[src/rtl/mdu_iter.sv]
// Iterative multiply/divide unit fed by the register-file read ports.
// Radix-2 shift-add multiply and restoring divide, one bit per clock.
// The 32-bit result is held in HI/LO until the next completion or reset.
//
// state | meaning
// ------+--------------------------------------------------------------
// IDLE  | waiting for start; operands and signs captured on acceptance
// CALC  | one multiply/divide iteration per edge, WIDTH edges in total
// FIX   | sign correction, HI/LO load, one-cycle done pulse
// ZDIV  | divide by zero: HI=a, LO=all ones, div_zero set, done pulse
module mdu_iter #(
   parameter int WIDTH = 16
) (
   input  logic             clk,
   input  logic             clear,
   input  logic             start,
   input  logic [1:0]       op,
   input  logic [WIDTH-1:0] a,
   input  logic [WIDTH-1:0] b,
   output logic             busy,
   output logic             done,
   output logic             div_zero,
   output logic [WIDTH-1:0] hi,
   output logic [WIDTH-1:0] lo
);

   localparam int CW = (WIDTH > 1) ? $clog2(WIDTH) : 1;

   typedef enum logic [1:0] {
      S_IDLE = 2'd0,
      S_CALC = 2'd1,
      S_FIX  = 2'd2,
      S_ZDIV = 2'd3
   } state_t;

   state_t state, state_nxt;

   logic [CW-1:0]    cnt;
   logic             is_div;
   logic             neg_res;   // product / quotient must be negated
   logic             neg_rem;   // remainder takes the dividend's sign
   logic [WIDTH:0]   acc;       // product high half (carry kept) or partial remainder
   logic [WIDTH:0]   opnd;      // |multiplicand| or |divisor|
   logic [WIDTH-1:0] lsr;       // multiplier / quotient shift register; raw a for ZDIV

   logic accept, iter, load_res, load_zdiv;

   logic             a_neg, b_neg, b_zero;
   logic [WIDTH-1:0] mag_a, mag_b;

   logic [WIDTH:0]     mul_sum;
   logic [WIDTH:0]     mul_acc;
   logic [WIDTH-1:0]   mul_lsr;
   logic [WIDTH:0]     rem_sh;
   logic [WIDTH+1:0]   diff;
   logic               ge;
   logic [WIDTH:0]     div_acc;
   logic [WIDTH-1:0]   div_lsr;

   logic [2*WIDTH-1:0] prod, prod_fix;
   logic [WIDTH-1:0]   q_fix, r_fix, res_hi, res_lo;

   // operand magnitudes; unsigned ops never negate
   always_comb begin
      a_neg  = op[0] & a[WIDTH-1];
      b_neg  = op[0] & b[WIDTH-1];
      b_zero = (b == '0);
      mag_a  = a_neg ? (~a) + WIDTH'(1) : a;
      mag_b  = b_neg ? (~b) + WIDTH'(1) : b;
   end

   // single iteration step for both multiply and divide
   always_comb begin
      mul_sum = acc + (lsr[0] ? opnd : '0);
      mul_acc = {1'b0, mul_sum[WIDTH:1]};
      mul_lsr = {mul_sum[0], lsr[WIDTH-1:1]};

      rem_sh  = {acc[WIDTH-1:0], lsr[WIDTH-1]};
      diff    = {1'b0, rem_sh} - {1'b0, opnd};
      ge      = ~diff[WIDTH+1];
      div_acc = ge ? diff[WIDTH:0] : rem_sh;
      div_lsr = {lsr[WIDTH-2:0], ge};
   end

   // sign correction applied in FIX
   always_comb begin
      prod     = {acc[WIDTH-1:0], lsr};
      prod_fix = neg_res ? -prod : prod;
      q_fix    = neg_res ? -lsr : lsr;
      r_fix    = neg_rem ? -acc[WIDTH-1:0] : acc[WIDTH-1:0];
      res_hi   = is_div ? r_fix : prod_fix[2*WIDTH-1:WIDTH];
      res_lo   = is_div ? q_fix : prod_fix[WIDTH-1:0];
   end

   // state register
   always_ff @(posedge clk or negedge clear) begin
      if (!clear) state <= S_IDLE;
      else        state <= state_nxt;
   end

   // next-state logic
   always_comb begin
      state_nxt = state;
      case (state)
         S_IDLE: if (start) state_nxt = (op[1] && b_zero) ? S_ZDIV : S_CALC;
         S_CALC: if (cnt == '0) state_nxt = S_FIX;
         S_FIX:  state_nxt = S_IDLE;
         S_ZDIV: state_nxt = S_IDLE;
         default: state_nxt = S_IDLE;
      endcase
   end

   // state-decoded controls
   always_comb begin
      busy      = (state != S_IDLE);
      accept    = (state == S_IDLE) && start;
      iter      = (state == S_CALC);
      load_res  = (state == S_FIX);
      load_zdiv = (state == S_ZDIV);
   end

   // operand capture and iteration datapath
   always_ff @(posedge clk or negedge clear) begin
      if (!clear) begin
         cnt     <= '0;
         is_div  <= 1'b0;
         neg_res <= 1'b0;
         neg_rem <= 1'b0;
         acc     <= '0;
         opnd    <= '0;
         lsr     <= '0;
      end else if (accept) begin
         cnt     <= CW'(WIDTH-1);
         is_div  <= op[1];
         neg_res <= a_neg ^ b_neg;
         neg_rem <= a_neg;
         acc     <= '0;
         if (op[1]) begin
            opnd <= {1'b0, mag_b};
            lsr  <= b_zero ? a : mag_a;
         end else begin
            opnd <= {1'b0, mag_a};
            lsr  <= mag_b;
         end
      end else if (iter) begin
         if (cnt != '0) cnt <= cnt - CW'(1);
         acc <= is_div ? div_acc : mul_acc;
         lsr <= is_div ? div_lsr : mul_lsr;
      end
   end

   // HI/LO result registers and done pulse
   always_ff @(posedge clk or negedge clear) begin
      if (!clear) begin
         hi       <= '0;
         lo       <= '0;
         div_zero <= 1'b0;
         done     <= 1'b0;
      end else begin
         done <= 1'b0;
         if (load_res) begin
            hi       <= res_hi;
            lo       <= res_lo;
            div_zero <= 1'b0;
            done     <= 1'b1;
         end else if (load_zdiv) begin
            hi       <= lsr;
            lo       <= '1;
            div_zero <= 1'b1;
            done     <= 1'b1;
         end
      end
   end

endmodule

[config.mk]
export PLATFORM = asap7
export DESIGN_NAME = mdu_iter
export DESIGN_NICKNAME = d
export VERILOG_FILES = /design/src/rtl/mdu_iter.sv
export SDC_FILE = /design/constraint.sdc
export NUM_CORES = 1
export LEC_CHECK = 0
export BUFFER_PORTS_ARGS = -buffer_cell BUFx4_ASAP7_75t_R
export CORE_UTILIZATION = 48
export CORNER = TC
export DETAILED_ROUTE_END_ITERATION = 10
export PLACE_DENSITY_LB_ADDON = 0.08
export RECOVER_POWER = 25
export REMOVE_ABC_BUFFERS = 1
export SYNTH_ARGS = -nofsm -noshare
export SYNTH_HDL_FRONTEND = slang
export SYNTH_SLANG_ARGS = --single-unit
[constraint.sdc]
# times in ps, capacitances in fF
create_clock -name clk -period 540 [get_ports clk]
set_input_delay 27 -clock clk [delete_from_list [all_inputs] [get_ports clk]]
set_output_delay 27 -clock clk [all_outputs]
set_load 3 [all_outputs]
==> impl_metrics.json <==
{
  "outcome": "complete, but fails checks",
  "violations": "max-slew violations",
  "die_w_um": 18.4,
  "max_stage_delay_ps": 85,
  "dieArea_um2": 337,
  "leakage_uw": 0.104,
  "grt_pass1_wl_um": 4920,
  "clkTransAtPathRegs_ps": 37,
  "finClkSkew_ps": 7.10,
  "crit_path_top_delay_cell": "DFFASRHQNx1",
  "ys_seq_area_share_pct": 27.1,
  "synth-seq-cells": 92,
  "intPower_uw": 1190,
  "die_y_um": 18.4,
  "cts_sinks": 92,
  "crit_arrival_ps": 543,
  "tritoncts": "built",
  "cts_setup_buffers": 0,
  "power_frac_seq_pct": 22.2,
  "hold_class": "input pin to register",
  "cap_violations": 0,
  "drt_iter0_markers": 277,
  "start_util_pct": 48.7,
  "fin_worst_hold_slack_ps": 4.04,
  "sw_frac_of_total_pct": 44.8,
  "post_route_cells_drive_above_1_share_pct": 39.8,
  "grt-ovfl-total": 0,
  "ctsResizeCount": 0,
  "diodes": 0,
  "yosysWarningCount": 1,
  "ios": 72,
  "min_period_ps": 487,
  "grt_util_m2_pct": 28.5,
  "p_sw_uw": 962,
  "io_buffers": 71,
  "nets": 1177,
  "timing.fmax_mhz": 2050,
  "setup_viol": 0,
  "cts.htree.levels": 3,
  "start_kind": "register",
  "routed_wl_um": 3280,
  "fin_area_um2": 142,
  "cp_max_fo": 6,
  "grt_start_max_net_pins": 73,
  "drc": 0,
  "finalWeightedCongestion": 0.592,
  "cp_cell_sequence": "INVx1, AND2x2, FAx1, INVx1, FAx1, AO21x1, AO221x1, OA211x2, OR3x1, AO32x1, XNOR2x2, AND2x2, XNOR2x2, AO21x1",
  "rows": 60,
  "vias_per_cell": 7.85,
  "layout_common_cells": "104 x AO21x1, 97 x INVx1, 93 x XNOR2x2",
  "required_ps": 597,
  "post_dp_cell_area_um2": 139,
  "top_usage_layer": "M2",
  "multi_input_area_um2": 82.8,
  "crit_type": "register to register",
  "synth.distinct_cells": 45,
  "ant_nets": 0,
  "power.density_nw_per_um2": 15100,
  "tightestPinTransition_ps": 338,
  "post-route-util_pct": 53.9,
  "whs_path_depth": 3,
  "ctsRootBufferMaster": "BUFx4",
  "syn_area_um2": 129,
  "clk_path_buf_depth": 2,
  "dpl.hpwl_um": 2390,
  "layout.cells.non_filler": 1262,
  "dp_slack_ps": 61.7,
  "end_kind": "register",
  "combPwrFrac_pct": 71.3,
  "reg2reg_depth": 14,
  "grt_usage_pct": 11.6,
  "postSynthAreaPerCell_um2": 0.127,
  "syn_to_final_growth_pct": 10.7,
  "wl_per_cell_um": 2.60,
  "cts_buffers": 9,
  "m3_usage_pct": 23.9,
  "hold_viol_final": 0,
  "rsz0062_at_grt": "no",
  "insertion_delay_ps": 72,
  "grt_use_m4_pct": 1.93,
  "power_frac_clock_pct": 6.4,
  "slew_viol_final": 73,
  "setup_ws_ps": 53.3,
  "grt_pass1_vias": 8700,
  "synthCells": 1012,
  "ir_worst_vdd_uv": 5490,
  "dp.cells": 1240,
  "cts_hold_buf": 4,
  "coreArea_um2": 264,
  "via_count": 9911,
  "nFillCells": 1544,
  "final_common_cell": "AO21x1",
  "slew_headroom_pct": -5.70,
  "seq_area_um2": 34.9,
  "dr.pass1.iters": 4,
  "fin_crit_sh_pct": 90.1
}
[path summary, 6_finish.rpt]
path / start / end / slack [ps]
worst max-delay path: opnd[0] / acc[15] / 53
worst min-delay path: a[4] / lsr[4] / 4
worst max register to register: opnd[0] / acc[15] / 53
worst min register to register: lo[10] / lo[10] / 55
max in group asynchronous: clear / lsr[1] / 339
min in group asynchronous: clear / acc[13] / 37
[power by group through the flow]
stage          Clock, uW  Combinational [uW]  Sequential (uW)
3_3_place_gp           0                1520              483
5_1_grt              144                1590              486
3_5_place_dp           0                1520              484
4_1_cts              137                1530              477
6_report             138                1530              478
2_1_floorplan          0                1200              520
[kinds of logic (layout without fill, tap and decap cells)]
kind of cell | Yosys count | in the layout | synth area share, %
XOR/XNOR | 113 | 113 | 14.1
adder cells (fa/ha/maj) | 21 | 21 | 2.31
buffers and inverters | 182 | 221 | 8.48
AO/OA/AOI/OAI | 317 | 317 | 27.9
AND/OR/NAND/NOR | 286 | 286 | 20.0
other | 1 | 92 | 0.0340
flip-flops | 92 | 92 | 27.1
[sequential cells by signal, indices dropped and copies added (netlist names)]
register and cells:
acc 17, hi 16, opnd 16, cnt 4
lsr 16, div_zero 1, done 1, neg_rem 1
is_div 1, neg_res 1, lo 16, state 2
[Yosys cell counts (all sizes together)]
cell       count  area share [%]
AOI22         14             1.6
XOR2          17             2.1
AOI211         2            0.27
OR3           34             2.3
XNOR2         96              12
OR5            3            0.27
NAND3          3            0.37
BUF           84             5.1
NOR2          26             1.8
AO22           9            0.92
AND2          58             4.0
AOI221        11             1.7
FA             3            0.48
OR2           40             2.7
INV           98             3.3
OA22           4            0.45
MAJ           18             1.8
AO221         17             1.9
AND5           3            0.27
AOI21         13             1.2
DFFASRHQN     92              27
NAND2         63             4.3
OA211         30             2.7
OR4            6            0.48
OA31           1            0.17
AND4           8            0.63
AO21         106             7.2
AO222          1            0.14
AO32          14             1.3
AND3          42             2.9
OA21          60             4.8
OA222          4            0.54
TIEHI          1           0.034
OAI22          6            0.68
OAI21         25             2.3
[area by class of cell]
| type | instances | area share [%] |
|---|---|---|
| Sequential cell | 92 | 24.5 |
| Multi-Input combinational cell | 737 | 58.1 |
| Timing Repair Buffer | 107 | 7.26 |
| Clock inverter | 7 | 1.17 |
| Tie cell | 92 | 2.83 |
| Tap cell | 120 | 2.46 |
| Inverter | 98 | 3.02 |
| Clock buffer | 9 | 0.645 |
[layer usage]
layer	share of wire [%]	wire, um	vias up
M7	0	0	-
M6	0	0	0
M5	1.7	55	0
M4	8.7	287	51
M3	50	1640	597
M2	40	1300	5635
M1	-	-	3628
[worst max-delay path, delay by kind of cell (launching register included)]
family | cells | cell delay, ps
AOI/OAI and AO/OA | 5 | 167
xor gates and xnor gates | 2 | 54
adders and majority gates | 2 | 47
buffers and inverters | 2 | 43
DFF | 1 | 85
and+or+nand+nor | 3 | 75
[through the flow]
stage | TNS [ps] | power (uW)
final | 0 | 2150
after detailed placement | 0 | 2010
after global placement | 0 | 2000
after global routing | 0 | 2220
after CTS | 0 | 2140
after floorplan | -46.7 | 1720
(Power assumes the default switching activity.)
